This run uses the ASAP7 PDK with modified .lib files. The gates' delay, capacitance and power values were changed, so the results differ from those of the original ASAP7. The other PDK files (.lef, .gds, wire RC) are unchanged.

`src/rtl/id_ex_stage_pkg.sv`:
```
// Shared encodings for the ID/EX stage and the ALU control decoder:
// ALU control codes, ALUOp encodings and R-type funct values.
package id_ex_stage_pkg;

  localparam int DATA_W_DEF = 32;
  localparam int RA_W_DEF   = 5;

  typedef enum logic [3:0] {
    ALU_AND = 4'b0000,
    ALU_OR  = 4'b0001,
    ALU_ADD = 4'b0010,
    ALU_SUB = 4'b0110,
    ALU_SLT = 4'b0111,
    ALU_NOR = 4'b1100
  } alu_ctrl_e;

  typedef enum logic [1:0] {
    ALUOP_ADD   = 2'b00,
    ALUOP_SUB   = 2'b01,
    ALUOP_RTYPE = 2'b10,
    ALUOP_OR    = 2'b11
  } alu_op_e;

  localparam logic [5:0] FUNCT_ADD = 6'b100000;
  localparam logic [5:0] FUNCT_SUB = 6'b100010;
  localparam logic [5:0] FUNCT_AND = 6'b100100;
  localparam logic [5:0] FUNCT_OR  = 6'b100101;
  localparam logic [5:0] FUNCT_NOR = 6'b100111;
  localparam logic [5:0] FUNCT_SLT = 6'b101010;

endpackage

```
`src/rtl/id_ex_stage_alu_ctrl_dec.sv`:
```
// Combinational ALUOp/funct to ALU control decoder, shared with the
// single-cycle datapath. Unknown R-type functs fall back to ADD and flag illegal.
module alu_ctrl_dec
  import id_ex_stage_pkg::*;
(
  input  logic [1:0] i_alu_op,
  input  logic [5:0] i_funct,
  output logic [3:0] o_alu_control,
  output logic       o_illegal
);

  // Map ALUOp and funct onto the ALU control code
  always_comb begin
    o_alu_control = ALU_ADD;
    o_illegal     = 1'b0;
    case (i_alu_op)
      ALUOP_ADD: o_alu_control = ALU_ADD;
      ALUOP_SUB: o_alu_control = ALU_SUB;
      ALUOP_OR:  o_alu_control = ALU_OR;
      ALUOP_RTYPE: begin
        case (i_funct)
          FUNCT_ADD: o_alu_control = ALU_ADD;
          FUNCT_SUB: o_alu_control = ALU_SUB;
          FUNCT_AND: o_alu_control = ALU_AND;
          FUNCT_OR:  o_alu_control = ALU_OR;
          FUNCT_NOR: o_alu_control = ALU_NOR;
          FUNCT_SLT: o_alu_control = ALU_SLT;
          default: begin
            o_alu_control = ALU_ADD;
            o_illegal     = 1'b1;
          end
        endcase
      end
      default: begin
        o_alu_control = ALU_ADD;
        o_illegal     = 1'b0;
      end
    endcase
  end

endmodule

```
`src/rtl/id_ex_stage.sv`:
```
// ID/EX pipeline register feeding the ALU: captures decoded operands and control,
// forwards EX/MEM and MEM/WB results into the operands and flags load-use hazards.
module id_ex_stage
  import id_ex_stage_pkg::*;
#(
  parameter int DATA_W = DATA_W_DEF,
  parameter int RA_W   = RA_W_DEF
) (
  input  logic              i_clk,
  input  logic              i_rst,
  input  logic              i_stall,
  input  logic              i_flush,
  input  logic              i_valid,
  input  logic [DATA_W-1:0] i_rs_data,
  input  logic [DATA_W-1:0] i_rt_data,
  input  logic [15:0]       i_imm16,
  input  logic              i_zero_ext,
  input  logic [RA_W-1:0]   i_rs_addr,
  input  logic [RA_W-1:0]   i_rt_addr,
  input  logic [RA_W-1:0]   i_rd_addr,
  input  logic [1:0]        i_alu_op,
  input  logic [5:0]        i_funct,
  input  logic              i_alu_src,
  input  logic              i_reg_dst,
  input  logic              i_reg_write,
  input  logic              i_mem_read,
  input  logic              i_mem_write,
  input  logic              i_mem_to_reg,
  input  logic              i_exm_reg_write,
  input  logic [RA_W-1:0]   i_exm_rd,
  input  logic [DATA_W-1:0] i_exm_result,
  input  logic              i_mwb_reg_write,
  input  logic [RA_W-1:0]   i_mwb_rd,
  input  logic [DATA_W-1:0] i_mwb_result,
  output logic [DATA_W-1:0] o_op1,
  output logic [DATA_W-1:0] o_op2,
  output logic [3:0]        o_alu_control,
  output logic [DATA_W-1:0] o_store_data,
  output logic [RA_W-1:0]   o_dest,
  output logic              o_valid,
  output logic              o_reg_write,
  output logic              o_mem_read,
  output logic              o_mem_write,
  output logic              o_mem_to_reg,
  output logic              o_illegal,
  output logic              o_load_use
);

  logic [3:0]        w_dec_ctrl;
  logic              w_dec_illegal;
  logic [DATA_W-1:0] w_imm_ext;
  logic [RA_W-1:0]   w_dest;
  logic [DATA_W-1:0] w_fwd_rs;
  logic [DATA_W-1:0] w_fwd_rt;
  logic              w_exm_rs_hit;
  logic              w_exm_rt_hit;
  logic              w_mwb_rs_hit;
  logic              w_mwb_rt_hit;

  logic              r_valid;
  logic              r_reg_write;
  logic              r_mem_read;
  logic              r_mem_write;
  logic              r_mem_to_reg;
  logic              r_alu_src;
  logic              r_illegal;
  logic [3:0]        r_alu_control;
  logic [DATA_W-1:0] r_rs_data;
  logic [DATA_W-1:0] r_rt_data;
  logic [DATA_W-1:0] r_imm32;
  logic [RA_W-1:0]   r_rs_addr;
  logic [RA_W-1:0]   r_rt_addr;
  logic [RA_W-1:0]   r_dest;

  alu_ctrl_dec u_alu_ctrl_dec (
    .i_alu_op      (i_alu_op),
    .i_funct       (i_funct),
    .o_alu_control (w_dec_ctrl),
    .o_illegal     (w_dec_illegal)
  );

  assign w_imm_ext = i_zero_ext ? {{(DATA_W-16){1'b0}}, i_imm16}
                                : {{(DATA_W-16){i_imm16[15]}}, i_imm16};
  assign w_dest    = i_reg_dst ? i_rd_addr : i_rt_addr;

  // Pipeline register: reset/flush bubble, stall holds, otherwise capture decode
  always_ff @(posedge i_clk) begin
    if (i_rst || i_flush) begin
      r_valid       <= 1'b0;
      r_reg_write   <= 1'b0;
      r_mem_read    <= 1'b0;
      r_mem_write   <= 1'b0;
      r_mem_to_reg  <= 1'b0;
      r_alu_src     <= 1'b0;
      r_illegal     <= 1'b0;
      r_alu_control <= 4'b0000;
      r_rs_data     <= {DATA_W{1'b0}};
      r_rt_data     <= {DATA_W{1'b0}};
      r_imm32       <= {DATA_W{1'b0}};
      r_rs_addr     <= {RA_W{1'b0}};
      r_rt_addr     <= {RA_W{1'b0}};
      r_dest        <= {RA_W{1'b0}};
    end else if (!i_stall) begin
      r_valid       <= i_valid;
      // An empty decode slot carries data but never any control
      r_reg_write   <= i_valid & i_reg_write;
      r_mem_read    <= i_valid & i_mem_read;
      r_mem_write   <= i_valid & i_mem_write;
      r_mem_to_reg  <= i_valid & i_mem_to_reg;
      r_alu_src     <= i_valid & i_alu_src;
      r_illegal     <= i_valid & w_dec_illegal;
      r_alu_control <= i_valid ? w_dec_ctrl : 4'b0000;
      r_rs_data     <= i_rs_data;
      r_rt_data     <= i_rt_data;
      r_imm32       <= w_imm_ext;
      r_rs_addr     <= i_rs_addr;
      r_rt_addr     <= i_rt_addr;
      r_dest        <= w_dest;
    end
  end

  assign w_exm_rs_hit = i_exm_reg_write && (i_exm_rd != {RA_W{1'b0}}) && (i_exm_rd == r_rs_addr);
  assign w_exm_rt_hit = i_exm_reg_write && (i_exm_rd != {RA_W{1'b0}}) && (i_exm_rd == r_rt_addr);
  assign w_mwb_rs_hit = i_mwb_reg_write && (i_mwb_rd != {RA_W{1'b0}}) && (i_mwb_rd == r_rs_addr);
  assign w_mwb_rt_hit = i_mwb_reg_write && (i_mwb_rd != {RA_W{1'b0}}) && (i_mwb_rd == r_rt_addr);

  // Operand forwarding, EX/MEM is the younger result and wins
  always_comb begin
    w_fwd_rs = r_rs_data;
    w_fwd_rt = r_rt_data;
    if (w_exm_rs_hit) begin
      w_fwd_rs = i_exm_result;
    end else if (w_mwb_rs_hit) begin
      w_fwd_rs = i_mwb_result;
    end else begin
      w_fwd_rs = r_rs_data;
    end
    if (w_exm_rt_hit) begin
      w_fwd_rt = i_exm_result;
    end else if (w_mwb_rt_hit) begin
      w_fwd_rt = i_mwb_result;
    end else begin
      w_fwd_rt = r_rt_data;
    end
  end

  assign o_op1         = w_fwd_rs;
  assign o_op2         = r_alu_src ? r_imm32 : w_fwd_rt;
  assign o_store_data  = w_fwd_rt;
  assign o_alu_control = r_alu_control;
  assign o_dest        = r_dest;
  assign o_valid       = r_valid;
  assign o_reg_write   = r_reg_write;
  assign o_mem_read    = r_mem_read;
  assign o_mem_write   = r_mem_write;
  assign o_mem_to_reg  = r_mem_to_reg;
  assign o_illegal     = r_valid & r_illegal;
  assign o_load_use    = r_valid && r_mem_read && (r_dest != {RA_W{1'b0}}) &&
                         ((r_dest == i_rs_addr) || (r_dest == i_rt_addr));

endmodule

```
`config.mk`:
```
export PLATFORM = asap7
export DESIGN_NAME = id_ex_stage
export DESIGN_NICKNAME = d
export VERILOG_FILES = /design/src/rtl/id_ex_stage_pkg.sv /design/src/rtl/id_ex_stage_alu_ctrl_dec.sv /design/src/rtl/id_ex_stage.sv
export SDC_FILE = /design/constraint.sdc
export NUM_CORES = 1
export LEC_CHECK = 0
export BUFFER_PORTS_ARGS = -buffer_cell BUFx3_ASAP7_75t_R
export CORE_MARGIN = 2
export CORE_UTILIZATION = 40
export CORNER = TC
export DETAILED_ROUTE_END_ITERATION = 10
export PLACE_DENSITY = 0.71
export SYNTH_ARGS = -nofsm -noshare
export SYNTH_HDL_FRONTEND = slang
export SYNTH_SLANG_ARGS = --single-unit
export TC_NLDM_LIB_FILES = /design/modified/asap7sc7p5t_AO_RVT_TT_nldm_211120.lib /design/modified/asap7sc7p5t_INVBUF_RVT_TT_nldm_220122.lib /design/modified/asap7sc7p5t_OA_RVT_TT_nldm_211120.lib /design/modified/asap7sc7p5t_SIMPLE_RVT_TT_nldm_211120.lib /design/modified/asap7sc7p5t_SEQ_RVT_TT_nldm_220123.lib
```
`constraint.sdc`:
```
# times in ps, capacitances in fF
create_clock -name i_clk -period 320 [get_ports i_clk]
set_clock_uncertainty 20 [all_clocks]
set_input_delay 0 -clock i_clk [delete_from_list [all_inputs] [get_ports i_clk]]
set_output_delay 0 -clock i_clk [all_outputs]
set_load 0.5 [all_outputs]
```
`asap7_excerpts/config.mk`:
```
# Some lines of asap7/config.mk
# A value set with ?= is a default, which the design's own settings replace.
export DONT_USE_CELLS          = *x1p*_ASAP7* *xp*_ASAP7*
export DONT_USE_CELLS          += SDF* ICG*
export MIN_ROUTING_LAYER       ?= M2
export MIN_CLK_ROUTING_LAYER   ?= M4
export MAX_ROUTING_LAYER       ?= M7
```
`asap7_excerpts/tech.lef`:
```
# Some lines of asap7/lef/asap7_tech_1x_201209.lef
LAYER M1
  TYPE ROUTING ;
  DIRECTION VERTICAL ;
  PITCH 0.036 ;
  WIDTH 0.018 ;
END M1
LAYER M2
  TYPE ROUTING ;
  DIRECTION HORIZONTAL ;
  WIDTH 0.018 ;
  PITCH 0.045 0.036 ;
END M2
LAYER M3
  TYPE ROUTING ;
  DIRECTION VERTICAL ;
  PITCH 0.036 ;
  WIDTH 0.018 ;
END M3
LAYER M4
  TYPE ROUTING ;
  DIRECTION HORIZONTAL ;
  PITCH 0.048 ;
  WIDTH 0.024 ;
END M4
LAYER M5
  TYPE ROUTING ;
  DIRECTION VERTICAL ;
  PITCH 0.048 ;
  WIDTH 0.024 ;
END M5
LAYER M6
  TYPE ROUTING ;
  DIRECTION HORIZONTAL ;
  PITCH 0.064 ;
  WIDTH 0.032 ;
END M6
LAYER M7
  TYPE ROUTING ;
  DIRECTION VERTICAL ;
  PITCH 0.064 ;
  WIDTH 0.032 ;
  TYPE ROUTING ;
  DIRECTION VERTICAL ;
END M7
# Some lines of asap7/lef/asap7sc7p5t_28_R_1x_220121a.lef
SITE asap7sc7p5t
  CLASS CORE ;
  SIZE 0.054 BY 0.270 ;
END asap7sc7p5t
```
`asap7_excerpts/setRC.tcl`:
```
# Some lines of asap7/setRC.tcl
# kohm/um and fF/um, for estimates until the routed wires are extracted.
set_layer_rc -layer M2 -resistance 4.62311E-02 -capacitance 1.84542E-01
set_layer_rc -layer M3 -resistance 3.63251E-02 -capacitance 1.53955E-01
set_layer_rc -layer M4 -resistance 2.03083E-02 -capacitance 1.89434E-01
set_layer_rc -layer M5 -resistance 1.93005E-02 -capacitance 1.71593E-01
set_layer_rc -layer M6 -resistance 1.18619E-02 -capacitance 1.76146E-01
set_layer_rc -layer M7 -resistance 1.25311E-02 -capacitance 1.47030E-01
set_wire_rc -signal -resistance 3.23151E-02 -capacitance 1.73323E-01
set_wire_rc -clock -resistance 5.13971E-02 -capacitance 1.44549E-01
```
`asap7_excerpts/modified/cells.lib`:
```
/* modified .lib: these are not the original PDK's values */
/* An excerpt, not the whole library; the values are the modified ones that the flow read. It holds,
   for a selection of cell families, the type with the most instances after synthesis. Some cells of
   the worst setup path after layout are included. Some of that path's arcs have their delay table,
   with only the index points near the path's slews and loads. Where several tables fit an arc's
   edges, the slowest sets its delay; tables that set no delay on this path are left out. The other
   tables are samples, cut to their first index points. All files have the units and conditions of
   the first. Everything else is left out. */
/* /design/modified/asap7sc7p5t_AO_RVT_TT_nldm_211120.lib (modified) */
library (asap7sc7p5t_AO_RVT_TT_nldm_211120) {
  delay_model : table_lookup;
  capacitive_load_unit (1,ff);
  leakage_power_unit : "1pW";
  time_unit : "1ps";
  voltage_unit : "1V";
  input_threshold_pct_fall : 50;
  input_threshold_pct_rise : 50;
  nom_voltage : 0.7;
  output_threshold_pct_fall : 50;
  output_threshold_pct_rise : 50;
  slew_lower_threshold_pct_fall : 10;
  slew_lower_threshold_pct_rise : 10;
  slew_upper_threshold_pct_fall : 90;
  slew_upper_threshold_pct_rise : 90;
  lu_table_template (delay_template_7x7_x1) {
    variable_1 : input_net_transition;
    variable_2 : total_output_net_capacitance;
  }
  power_lut_template (power_template_7x7_x1) {
    variable_1 : input_transition_time;
    variable_2 : total_output_net_capacitance;
  }
  cell (AO21x1_ASAP7_75t_R) {
    area : 0.08748;
    pin (Y) {
      direction : output;
      function : "(A1 * A2) + (B)";
      max_capacitance : 46.08;
      timing () {
        related_pin : "A2";
        timing_sense : positive_unate;
        timing_type : combinational;
        cell_fall (delay_template_7x7_x1) {
          index_1 ("10, 20");
          index_2 ("0.72, 1.44, 2.88");
          values ( \
            "17.476, 20.0733, 24.4816", \
            "20.0712, 22.6613, 27.1484" \
          );
        }
      }
    }
    pin (A1) {
      direction : input;
      capacitance : 0.517103;
      rise_capacitance : 0.517103;
      fall_capacitance : 0.509155;
    }
    pin (A2) {
      direction : input;
      capacitance : 0.530119;
      rise_capacitance : 0.530119;
      fall_capacitance : 0.529737;
    }
    pin (B) {
      direction : input;
      capacitance : 0.530785;
      rise_capacitance : 0.524994;
      fall_capacitance : 0.530785;
    }
  }
  cell (AOI21x1_ASAP7_75t_R) {
    area : 0.11664;
    leakage_power () {
      value : 148.542;
    }
    pin (Y) {
      direction : output;
      function : "(!A1 * !B) + (!A2 * !B)";
      max_capacitance : 23.04;
      internal_power () {
        related_pin : "B";
        when : "(!A1 * !A2)";
        rise_power (power_template_7x7_x1) {
          index_1 ("5, 10");
          index_2 ("0.36, 0.72, 1.44");
          values ( \
            "0.238438, 0.242148, 0.246675", \
            "0.233037, 0.237652, 0.241826" \
          );
        }
      }
    }
    pin (A1) {
      direction : input;
      capacitance : 1.03464;
      rise_capacitance : 1.02191;
      fall_capacitance : 1.03464;
    }
    pin (A2) {
      direction : input;
      capacitance : 0.895859;
      rise_capacitance : 0.895859;
      fall_capacitance : 0.895092;
    }
    pin (B) {
      direction : input;
      capacitance : 1.05496;
      rise_capacitance : 1.05496;
      fall_capacitance : 1.05313;
    }
  }
}
/* /design/modified/asap7sc7p5t_INVBUF_RVT_TT_nldm_220122.lib (modified) */
library (asap7sc7p5t_INVBUF_RVT_TT_nldm_211120) {
  lu_table_template (delay_template_7x7_x1) {
    variable_1 : input_net_transition;
    variable_2 : total_output_net_capacitance;
  }
  cell (BUFx2_ASAP7_75t_R) {
    area : 0.0729;
    leakage_power () {
      value : 113.234;
    }
    pin (Y) {
      direction : output;
      function : "A";
      max_capacitance : 92.16;
    }
    pin (A) {
      direction : input;
      capacitance : 0.609078;
      rise_capacitance : 0.609078;
      fall_capacitance : 0.609022;
    }
  }
  cell (BUFx3_ASAP7_75t_R) {
    area : 0.08748;
    pin (Y) {
      direction : output;
      function : "A";
      max_capacitance : 92.16;
      timing () {
        related_pin : "A";
        timing_sense : positive_unate;
        timing_type : combinational;
        cell_fall (delay_template_7x7_x1) {
          index_1 ("10, 20, 40, 80");
          index_2 ("1.44, 2.88, 5.76");
          values ( \
            "15.583, 17.4814, 20.6751", \
            "18.7191, 20.6009, 23.7769", \
            "23.9943, 25.974, 29.2552", \
            "31.2817, 33.4115, 36.8841" \
          );
        }
      }
    }
    pin (A) {
      direction : input;
      capacitance : 0.717733;
      rise_capacitance : 0.717733;
      fall_capacitance : 0.717705;
    }
  }
  cell (INVx1_ASAP7_75t_R) {
    area : 0.04374;
    leakage_power () {
      value : 54.2283;
    }
    pin (Y) {
      direction : output;
      function : "!A";
      max_capacitance : 46.08;
      timing () {
        related_pin : "A";
        timing_sense : negative_unate;
        timing_type : combinational;
        cell_rise (delay_template_7x7_x1) {
          index_1 ("5, 10, 20");
          index_2 ("0.72, 1.44");
          values ( \
            "7.52879, 10.727", \
            "9.4823, 12.6613", \
            "12.6366, 16.6428" \
          );
        }
      }
    }
    pin (A) {
      direction : input;
      capacitance : 0.619928;
      rise_capacitance : 0.619928;
      fall_capacitance : 0.619647;
    }
  }
}
/* /design/modified/asap7sc7p5t_OA_RVT_TT_nldm_211120.lib (modified) */
library (asap7sc7p5t_OA_RVT_TT_nldm_211120) {
  lu_table_template (delay_template_7x7_x1) {
    variable_1 : input_net_transition;
    variable_2 : total_output_net_capacitance;
  }
  power_lut_template (power_template_7x7_x1) {
    variable_1 : input_transition_time;
    variable_2 : total_output_net_capacitance;
  }
  cell (OA211x2_ASAP7_75t_R) {
    area : 0.11664;
    leakage_power () {
      value : 128.341;
    }
    pin (Y) {
      direction : output;
      function : "(A1 * B * C) + (A2 * B * C)";
      max_capacitance : 92.16;
      internal_power () {
        related_pin : "C";
        when : "(!A1 * A2 * B)";
        rise_power (power_template_7x7_x1) {
          index_1 ("5, 10");
          index_2 ("1.44, 2.88, 5.76");
          values ( \
            "0.244484, 0.252515, 0.262775", \
            "0.241924, 0.250135, 0.2611" \
          );
        }
      }
    }
    pin (A1) {
      direction : input;
      capacitance : 0.47833;
      rise_capacitance : 0.473461;
      fall_capacitance : 0.47833;
    }
    pin (A2) {
      direction : input;
      capacitance : 0.50657;
      rise_capacitance : 0.506318;
      fall_capacitance : 0.50657;
    }
    pin (B) {
      direction : input;
      capacitance : 0.385936;
      rise_capacitance : 0.385936;
      fall_capacitance : 0.379798;
    }
    pin (C) {
      direction : input;
      capacitance : 0.396365;
      rise_capacitance : 0.396365;
      fall_capacitance : 0.387939;
    }
  }
  cell (OA31x2_ASAP7_75t_R) {
    area : 0.2187;
    pin (Y) {
      direction : output;
      function : "(A1 * B1) + (A2 * B1) + (A3 * B1)";
      max_capacitance : 92.16;
      timing () {
        related_pin : "B1";
        timing_sense : positive_unate;
        timing_type : combinational;
        when : "(A1 * !A2 * !A3)";
        cell_fall (delay_template_7x7_x1) {
          index_1 ("5, 10, 20, 40");
          index_2 ("1.44, 2.88");
          values ( \
            "22.5406, 26.0616", \
            "23.926, 27.4445", \
            "27.1443, 30.6507", \
            "33.4255, 36.9343" \
          );
        }
      }
    }
    pin (A1) {
      direction : input;
      capacitance : 0.864121;
      rise_capacitance : 0.848252;
      fall_capacitance : 0.864121;
    }
    pin (A2) {
      direction : input;
      capacitance : 0.868591;
      rise_capacitance : 0.854311;
      fall_capacitance : 0.868591;
    }
    pin (A3) {
      direction : input;
      capacitance : 1.04237;
      rise_capacitance : 1.04237;
      fall_capacitance : 1.04093;
    }
    pin (B1) {
      direction : input;
      capacitance : 0.491764;
      rise_capacitance : 0.491764;
      fall_capacitance : 0.484168;
    }
  }
}
/* /design/modified/asap7sc7p5t_SIMPLE_RVT_TT_nldm_211120.lib (modified) */
library (asap7sc7p5t_SIMPLE_RVT_TT_nldm_211120) {
  lu_table_template (delay_template_7x7_x1) {
    variable_1 : input_net_transition;
    variable_2 : total_output_net_capacitance;
  }
  cell (AND3x1_ASAP7_75t_R) {
    area : 0.08748;
    leakage_power () {
      value : 77.5852;
    }
    pin (Y) {
      direction : output;
      function : "(A * B * C)";
      max_capacitance : 46.08;
      timing () {
        related_pin : "A";
        timing_sense : positive_unate;
        timing_type : combinational;
        cell_rise (delay_template_7x7_x1) {
          index_1 ("5, 10, 20");
          index_2 ("0.72, 1.44, 2.88");
          values ( \
            "25.1887, 29.5384, 36.9773", \
            "26.6789, 31.083, 38.4365", \
            "29.9749, 34.2524, 41.6783" \
          );
        }
      }
    }
    pin (A) {
      direction : input;
      capacitance : 0.62514;
      rise_capacitance : 0.624448;
      fall_capacitance : 0.62514;
    }
    pin (B) {
      direction : input;
      capacitance : 0.586196;
      rise_capacitance : 0.586196;
      fall_capacitance : 0.573567;
    }
    pin (C) {
      direction : input;
      capacitance : 0.585427;
      rise_capacitance : 0.585427;
      fall_capacitance : 0.571634;
    }
  }
  cell (NAND2x1_ASAP7_75t_R) {
    area : 0.08748;
    leakage_power () {
      value : 73.9008;
    }
    pin (Y) {
      direction : output;
      function : "(!A) + (!B)";
      max_capacitance : 46.08;
      timing () {
        related_pin : "A";
        timing_sense : negative_unate;
        timing_type : combinational;
        cell_rise (delay_template_7x7_x1) {
          index_1 ("5, 10");
          index_2 ("0.72, 1.44, 2.88");
          values ( \
            "15.6694, 20.1454, 28.8754", \
            "18.2597, 22.8825, 31.5835" \
          );
        }
      }
    }
    pin (A) {
      direction : input;
      capacitance : 1.14861;
      rise_capacitance : 1.14861;
      fall_capacitance : 1.10661;
    }
    pin (B) {
      direction : input;
      capacitance : 1.14878;
      rise_capacitance : 1.14706;
      fall_capacitance : 1.14878;
    }
  }
  cell (NOR2x1_ASAP7_75t_R) {
    area : 0.08748;
    leakage_power () {
      value : 105.861;
    }
    pin (Y) {
      direction : output;
      function : "(!A * !B)";
      max_capacitance : 46.08;
      timing () {
        related_pin : "A";
        timing_sense : negative_unate;
        timing_type : combinational;
        cell_rise (delay_template_7x7_x1) {
          index_1 ("5, 10, 20");
          index_2 ("0.72, 1.44, 2.88");
          values ( \
            "15.2887, 19.9104, 29.0153", \
            "17.7655, 22.4238, 31.576", \
            "21.6981, 26.8815, 36.0828" \
          );
        }
      }
    }
    pin (A) {
      direction : input;
      capacitance : 1.05143;
      rise_capacitance : 1.01193;
      fall_capacitance : 1.05143;
    }
    pin (B) {
      direction : input;
      capacitance : 1.06804;
      rise_capacitance : 1.06804;
      fall_capacitance : 1.06545;
    }
  }
  cell (OR3x1_ASAP7_75t_R) {
    area : 0.08748;
    leakage_power () {
      value : 66.187;
    }
    pin (Y) {
      direction : output;
      function : "(A) + (B) + (C)";
      max_capacitance : 46.08;
      timing () {
        related_pin : "C";
        timing_sense : positive_unate;
        timing_type : combinational;
        cell_fall (delay_template_7x7_x1) {
          index_1 ("20, 40, 80");
          index_2 ("0.72, 1.44, 2.88");
          values ( \
            "44.2507, 49.3511, 57.7655", \
            "49.4876, 54.6382, 63.1108", \
            "56.986, 62.3555, 71.1223" \
          );
        }
      }
    }
    pin (A) {
      direction : input;
      capacitance : 0.579679;
      rise_capacitance : 0.579679;
      fall_capacitance : 0.577624;
    }
    pin (B) {
      direction : input;
      capacitance : 0.542001;
      rise_capacitance : 0.530908;
      fall_capacitance : 0.542001;
    }
    pin (C) {
      direction : input;
      capacitance : 0.542281;
      rise_capacitance : 0.530154;
      fall_capacitance : 0.542281;
    }
  }
  cell (OR5x1_ASAP7_75t_R) {
    area : 0.11664;
    pin (Y) {
      direction : output;
      function : "(A) + (B) + (C) + (D) + (E)";
      max_capacitance : 46.08;
      timing () {
        related_pin : "E";
        timing_sense : positive_unate;
        timing_type : combinational;
        cell_fall (delay_template_7x7_x1) {
          index_1 ("5, 10, 20");
          index_2 ("0.72, 1.44");
          values ( \
            "64.508, 70.9798", \
            "66.0727, 72.4924", \
            "68.749, 75.1761" \
          );
        }
      }
    }
    pin (A) {
      direction : input;
      capacitance : 0.506328;
      rise_capacitance : 0.506328;
      fall_capacitance : 0.504991;
    }
    pin (B) {
      direction : input;
      capacitance : 0.460274;
      rise_capacitance : 0.448993;
      fall_capacitance : 0.460274;
    }
    pin (C) {
      direction : input;
      capacitance : 0.458646;
      rise_capacitance : 0.447042;
      fall_capacitance : 0.458646;
    }
    pin (D) {
      direction : input;
      capacitance : 0.459263;
      rise_capacitance : 0.4479;
      fall_capacitance : 0.459263;
    }
    pin (E) {
      direction : input;
      capacitance : 0.495825;
      rise_capacitance : 0.483639;
      fall_capacitance : 0.495825;
    }
  }
  cell (XNOR2x2_ASAP7_75t_R) {
    area : 0.16038;
    leakage_power () {
      value : 201.056;
    }
    pin (Y) {
      direction : output;
      function : "(A * B) + (!A * !B)";
      max_capacitance : 92.16;
      timing () {
        related_pin : "B";
        timing_sense : negative_unate;
        timing_type : combinational;
        when : "!A";
        cell_fall (delay_template_7x7_x1) {
          index_1 ("20, 40");
          index_2 ("1.44, 2.88");
          values ( \
            "40.9149, 44.8148", \
            "45.1131, 49.0079" \
          );
        }
      }
    }
    pin (A) {
      direction : input;
      capacitance : 1.03101;
      rise_capacitance : 1.0265;
      fall_capacitance : 1.03101;
    }
    pin (B) {
      direction : input;
      capacitance : 0.996769;
      rise_capacitance : 0.996769;
      fall_capacitance : 0.885916;
    }
  }
}
/* /design/modified/asap7sc7p5t_SEQ_RVT_TT_nldm_220123.lib (modified) */
library (asap7sc7p5t_SEQ_RVT_TT_nldm_220123) {
  lu_table_template (delay_template_7x7) {
    variable_1 : input_net_transition;
    variable_2 : total_output_net_capacitance;
  }
  power_lut_template (passive_power_template_7x1) {
    variable_1 : input_transition_time;
  }
  cell (DFFHQNx1_ASAP7_75t_R) {
    area : 0.2916;
    leakage_power () {
      value : 204.466;
    }
    pin (QN) {
      direction : output;
      function : "IQN";
      max_capacitance : 46.08;
      timing () {
        related_pin : "CLK";
        timing_sense : non_unate;
        timing_type : rising_edge;
        cell_rise (delay_template_7x7) {
          index_1 ("20, 40, 80");
          index_2 ("0.72, 1.44, 2.88");
          values ( \
            "43.5705, 47.6695, 54.3367", \
            "48.1071, 52.208, 58.8801", \
            "54.3626, 58.4475, 65.1237" \
          );
        }
      }
    }
    pin (CLK) {
      direction : input;
      capacitance : 0.384536;
      rise_capacitance : 0.384318;
      fall_capacitance : 0.384536;
      internal_power () {
        when : "(!D * !QN)";
        fall_power (passive_power_template_7x1) {
          index_1 ("5, 10");
          values ( \
            "0.614006, 0.610333" \
          );
        }
      }
    }
    pin (D) {
      direction : input;
      capacitance : 0.452646;
      rise_capacitance : 0.452646;
      fall_capacitance : 0.450122;
    }
    ff (IQN,IQNN) {
      clocked_on : "CLK";
      next_state : "!D";
    }
  }
}
```
The following results are with the modified .lib, not the original.
# Word-level counts from Yosys, hierarchy flattened
# Cells that the tools add are included.
[totals]
out_inout_bits = 112
elab_cells = 64
input_bits = 191
register_bits = 122
[classes]
reduce_logical = 16
n_bitwise = 7
n_eq_ne = 15
muxes = 12
[op_table]
columns = ["op", "n"]
rows = [
  ["32-bit two-way mux", 6],
  ["6-bit == test (second input constant)", 6],
  ["5-bit == test", 6],
  ["4-bit one-hot mux with 5 select lines", 1],
  ["4-bit one-hot mux with 4 select lines", 1],
  ["5-bit nonzero test", 3],
  ["1-bit logical AND", 9],
  ["1-bit AND", 7],
  ["6-bit OR reduction", 1],
  ["5-bit two-way mux", 1],
  ["2-bit == test (second input constant)", 2],
  ["4-bit two-way mux", 1],
  ["2-bit by 1-bit == test with 1-bit output (second input constant)", 1],
  ["2-bit logical NOT", 1],
  ["1-bit logical OR", 2],
  ["1-bit two-way mux", 2],
]

# Logic depth before layout (Yosys ltp)
[logic_depth]
ltp_word = 6
depth_mapped = 7
mapped_depth_nobuf = 5

# By module
# From an unflattened synthesis, not the netlist that was laid out.
[hier_totals]
hier_cells = 828
area_unflattened_um2 = 102.862
[modules_own_cells]
columns = ["module", "instances", "seq_area_each_um2", "area_each_um2", "cells_each"]
rows = [
  ["id_ex_stage", 1, 31.201, 100.850, 806],
  ["alu_ctrl_dec", 1, 0.000, 2.012, 22],
]

# Least setup slack after synthesis
# OpenSTA, ideal clock, no wires.
[synth_path]
path_type = "register -> output"
start = "register r_rt_addr[1]"
end = "output port o_op2[10]"
t_arrival_ps = 304.0
path_stages_with_launch = 8
setup_slack_ps = -4.0
cell_sequence = "DFFHQNx1 -> XNOR2x2 -> OR5x1 -> BUFx2 -> OR2x2 -> BUFx2 -> OA21x2 -> AO22x2"
[synth_via]
elab_chain_len = 5
elab_cells_between_ends = 7
classes_between = "2 x eq/ne; 3 x mux; 2 x reduce/logical"
[synth_lines]
columns = ["item", "line", "rtl"]
rows = [
  ["start: declaration", "id_ex_stage.sv:72", "logic [RA_W-1:0] r_rt_addr;"],
  ["start signal: assignment", "id_ex_stage.sv:101", "r_rt_addr <= {RA_W{1'b0}};"],
  ["start signal: assignment", "id_ex_stage.sv:117", "r_rt_addr <= i_rt_addr;"],
  ["5-bit == test", "id_ex_stage.sv:125", "assign w_mwb_rt_hit = i_mwb_reg_write && (i_mwb_rd != {RA_W{1'b0}}) && (i_mwb_rd == r_rt_addr);"],
  ["1-bit logical AND", "id_ex_stage.sv:125", ""],
  ["32-bit two-way mux", "id_ex_stage.sv:140", "end else if (w_mwb_rt_hit) begin"],
  ["32-bit two-way mux (*)", "id_ex_stage.sv:138", "if (w_exm_rt_hit) begin"],
  ["32-bit two-way mux (*)", "id_ex_stage.sv:148", "assign o_op2 = r_alu_src ? r_imm32 : w_fwd_rt;"],
  ["end: declaration", "id_ex_stage.sv:36", "output logic [DATA_W-1:0] o_op2,"],
]
# Every way passes the cells marked *; elsewhere a longest branch is shown, timed or not.

# Worst setup path after layout
[layout_path]
start = "register r_rt_addr[4]"
end = "output port o_op2[18]"
# The elaborated chain is that of the path after synthesis.

# Cells and area after synthesis, for the excerpt's cell types
[synth_cell_usage]
columns = ["cell", "n", "area_um2"]
rows = [
  ["DFFHQNx1", 107, 31.201],
  ["OA211x2", 99, 11.547],
  ["NAND2x1", 83, 7.261],
  ["BUFx2", 75, 5.468],
  ["AOI21x1", 66, 7.698],
  ["OR3x1", 65, 5.686],
  ["AO21x1", 54, 4.724],
  ["INVx1", 41, 1.793],
  ["AND3x1", 35, 3.062],
  ["XNOR2x2", 20, 3.208],
  ["OA31x2", 16, 3.499],
  ["OR5x1", 6, 0.700],
  ["NOR2x1", 5, 0.437],
  ["BUFx3", 2, 0.175],
  ["other types (14)", 157, 17.029],
  ["total", 831, 103.489],
]

# Worst setup path after layout, arc by arc
# With extracted wires. A load is pins plus wire; the timer also models wire resistance, so a delay can differ from the table's value at that load.
[layout_launch]
path_type = "register -> output"
launch_clock_arrival_ps = 55.8
[layout_path_arcs]
columns = ["cell", "pins", "edge_in_out", "wire_delay_in_ps", "input_slew_ps", "fanout", "output_load_fF", "cell_delay_ps", "t_out_ps"]
rows = [
  ["DFFHQNx1", "CLK to QN", "rise to rise", 0.0, 24.2, 2, 1.89, 50.6, 106.4],
  ["XNOR2x2", "B to Y", "rise to fall", 0.1, 24.3, 1, 0.70, 39.8, 146.3],
  ["OR5x1", "E to Y", "fall to fall", 0.1, 10.0, 1, 0.81, 66.9, 213.3],
  ["BUFx3", "A to Y", "fall to fall", 0.1, 23.5, 3, 4.66, 23.3, 236.7],
  ["BUFx6f", "A to Y", "fall to fall", 0.4, 13.7, 16, 12.97, 19.9, 257.0],
  ["OR3x1", "C to Y", "fall to fall", 4.6, 23.1, 1, 0.59, 44.1, 305.8],
  ["OA31x2", "B1 to Y", "fall to fall", 0.0, 17.3, 2, 1.58, 26.5, 332.4],
  ["AO21x1", "A2 to Y", "fall to fall", 0.2, 11.8, 1, 0.83, 18.3, 350.8],
  ["BUFx3", "A to Y", "fall to fall", 0.1, 12.1, 1, 0.99, 15.6, 366.5],
]
[layout_capture]
t_arrival_ps = 366.7
required_ps = 300.0
setup_slack_ps = -66.7

The following results are with the modified .lib, not the original.
==> summary.md <==
| Metric | Value |
|---|---|
| Main combinational cell family by area after synthesis | `compound AO/OA/AOI/OAI gates` |
| Max VDD drop | `0.00354 V` |
| Number of port buffers | `302` |
| Setup slack after layout | `-66.7 ps` |
| Root buf cell | `BUFx4` |
| Critical path class | `register to primary output` |
| Via density | `7.11` |
| DRT iter0 DRCs | `315` |
| Nets | `1753` |
| Die width | `20.1 um` |
| Warnings, synthesis | `1` |
| Status | `complete, but fails checks` |
| Sequential cell area fraction in the yosys report | `30.1%` |
| Wire length on M2 | `1410 um` |
| Mean Syn Cell Area | `0.125 um2` |
| Worst-Margin Slew | `208 ps` |
| Clk buf depth | `2` |
| Cell Rows | `58` |
| Max-cap violations | `0` |
| Fill count | `1239` |
| H-tree levels | `3` |
| Clk Latency, worst-skew pair | `57 ps` |
| Synth area leader | `DFFHQNx1` |
| Largest net degree at the start of global routing | `108` |
| Critical path launch point type | `register` |
| First-pass GRT wire length | `5570 um` |
| Part of the cycle the worst path needs | `121%` |
| CTS clk-pin slew, worst paths | `26 ps` |
| GRT Util Overall | `10.8%` |
| CTS Buf Count | `9` |
| Ant diodes | `0` |
| Peak Freq | `2590 MHz` |
| Final Util | `68.3%` |
| Post-DP Area | `133 um2` |
| Count of cell types in the netlist | `28` |
| Mapped Cells | `831` |
| Yosys reg bits | `107` |
| Layout area overhead | `65.3%` |
| Final Hold Fails | `0` |
| Routed wl M3 | `1920 um` |
| Die height | `20.1 um` |
| Vias | `12.0k` |
| Final setup viols | `96` |
| Static Leak | `0.158 uW` |
| XOR/XNOR share of the synthesized area | `4.34%` |
| Area share of fa/ha/maj cells after synthesis | `0%` |
| Critical path arrival | `367 ps` |
| Total clock sinks | `107` |
| Min Tclk post-route | `387 ps` |
| Die area | `403 um2` |
| Post-route cell area | `171 um2` |
| Gpl congestion | `0.586` |
| Final HPWL DP | `2720 um` |
| Syn Nets | `1022` |
| Failing checks | `setup timing` |
| Top cells by area, synth | `DFFHQNx1 (30%), OA211x2 (11%), AOI21x1 (7.4%)` |
| Layout cell share with drive strength beyond 1 | `69.4%` |
| TritonCTS clock tree | `done` |
| Predominant post-synthesis flop cell | `DFFHQNx1` |
| Top Registers | `r_rs_data: 32 flops, r_rt_data: 32 flops, r_imm32: 17 flops` |
| WP data required | `300 ps` |
| Total grt overflow | `0` |
| M4 WL | `520 um` |
| Setup crit end kind | `primary output` |
| Relative slew slack | `34.9%` |
| RSZ-0062 raised after global routing | `true` |
| Synth top area share | `30.1%` |
| # DRC | `0` |
| Final slew viol count | `0` |
| ANT nets after route | `0` |
| Mapped Area | `103 um2` |
| I/O pin count | `303` |
| Vias in the first global route | `9760` |
| Critical Path Fanout Max | `16` |
| Post-synthesis simple-gate area fraction | `21.2%` |
| Initial Utilization | `41.3%` |
| Final WL | `4200 um` |
| Drt pass-1 iters | `4` |
| Fraction of registers with async set/reset | `0%` |
| Core area | `250 um2` |
| Power density over cell area | `7410 nW/um2` |
| Place WS | `-3.49 ps` |
| Wire per inst | `2.49 um` |
| Worst Hold Class | `primary input to register` |
| Compound-Gate Fraction of Synth Area | `36.8%` |
[cell type report]
cell class / count / area (um2) / share of cell area (%)
clock buffer: 13 / 2.03 / 1.18
clock inverter: 3 / 0.525 / 0.307
multi-input combinational: 604 / 65.0 / 38.0
timing repair buffer: 799 / 67.1 / 39.2
inverter: 41 / 1.79 / 1.05
tap: 116 / 3.38 / 1.98
sequential: 107 / 31.2 / 18.2
[stage by stage]
step                      std cells  TNS (ps)  hold slack (ps)  total power (uW)
after floorplan                 831         0            -5.45               652
final                          1683     -5442             2.30              1270
after global routing           1683     -6616            0.177              1290
after global placement         1217     -2.00             8.45               818
after CTS                      1494     -5521            -37.1              1200
after detailed placement       1217     -49.2             8.60               819
[timing repair]
| item | 4_1_cts | 5_1_grt |
|---|---|---|
| hold endpoints to repair | 107 | 102 |
| pin swaps | 40 | 29 |
| gates resized for setup | 29 | 18 |
| endpoints found under the setup margin | 96 | 96 |
| setup buffers | 4 | 8 |
| gates cloned | 7 | 2 |
| hold buffers | 250 | 183 |
[final timing paths]
path / from / to / slack (ps) / cells past startpoint
max: r_rt_addr[4]$_SDFFE_PP0N_ / o_op2[18] / -67 / 8
min: i_rt_data[21] / r_rt_data[21]$_SDFFE_PP0N_ / 2 / 6
max reg2reg: r_alu_src$_SDFFE_PP0N_ / r_alu_src$_SDFFE_PP0N_ / 42 / 5
min reg2reg: r_imm32[9]$_SDFFE_PP0N_ / r_imm32[9]$_SDFFE_PP0N_ / 45 / 2
[Yosys cell counts, drive strengths merged, types with 3 or more instances]
library cell / number
AND2: 23
XOR2: 8
AND5: 3
NAND2: 84
OA211: 99
OR3: 65
OR5: 6
OR2: 19
INV: 41
DFFHQN: 107
AND4: 5
AO22: 22
OA21: 69
XNOR2: 20
BUF: 79
AO21: 54
OA31: 16
AND3: 35
AOI21: 66
NOR2: 6
[worst max-delay path, stage by stage (launching register included)]
cell      delay, ps
DFFHQNx1         51
XNOR2x2          40
OR5x1            67
BUFx3            23
BUFx6f           20
OR3x1            44
OA31x2           27
AO21x1           18
BUFx3            16
[per-layer routing]
layer	vias up	share of wire, %	global-route usage [%]
M1	4445	-	-
M2	6297	34	23.3
M3	998	46	19.6
M4	222	12	4.63
M5	0	8.3	5.70
M6	0	0	0
M7	-	0	0
[report_power, final]
group | switching (uW) | internal (uW) | total, uW
Clock | 135 | 195 | 330
Combinational | 148 | 334 | 482
Sequential | 14.8 | 440 | 455
[cell usage in the layout, fill, tap and decap left out, types with 2 or more instances in the layout]
cell type and count:
AND3x1 34, AND4x1 5, AO22x1 8, BUFx10 3
BUFx12f 8, DFFHQNx1 107, OA21x2 69, OR2x2 18
XOR2x2 8, OAI21x1 2, AND5x1 2, NOR2x2 2
NAND2x1 83, BUFx6f 22, BUFx4 10, INVx1 41
OA31x2 16, OR3x1 65, OR5x1 6, BUFx3 329
BUFx4f 3, XNOR2x2 20, BUFx2 433, NOR2x1 4
AO22x2 14, BUFx24 3, AOI21x1 66, AO21x1 54
AND2x2 23, OA211x2 99
[cell families (layout without fill, tap and decap cells)]
group,Yosys count,after routing
xor gates and xnor gates,28,28
and+or+nand+nor,246,246
DFF,107,107
AOI/OAI and AO/OA,330,330
buffers and inverters,120,856
Note: power is estimated with default switching activity, not from simulation.
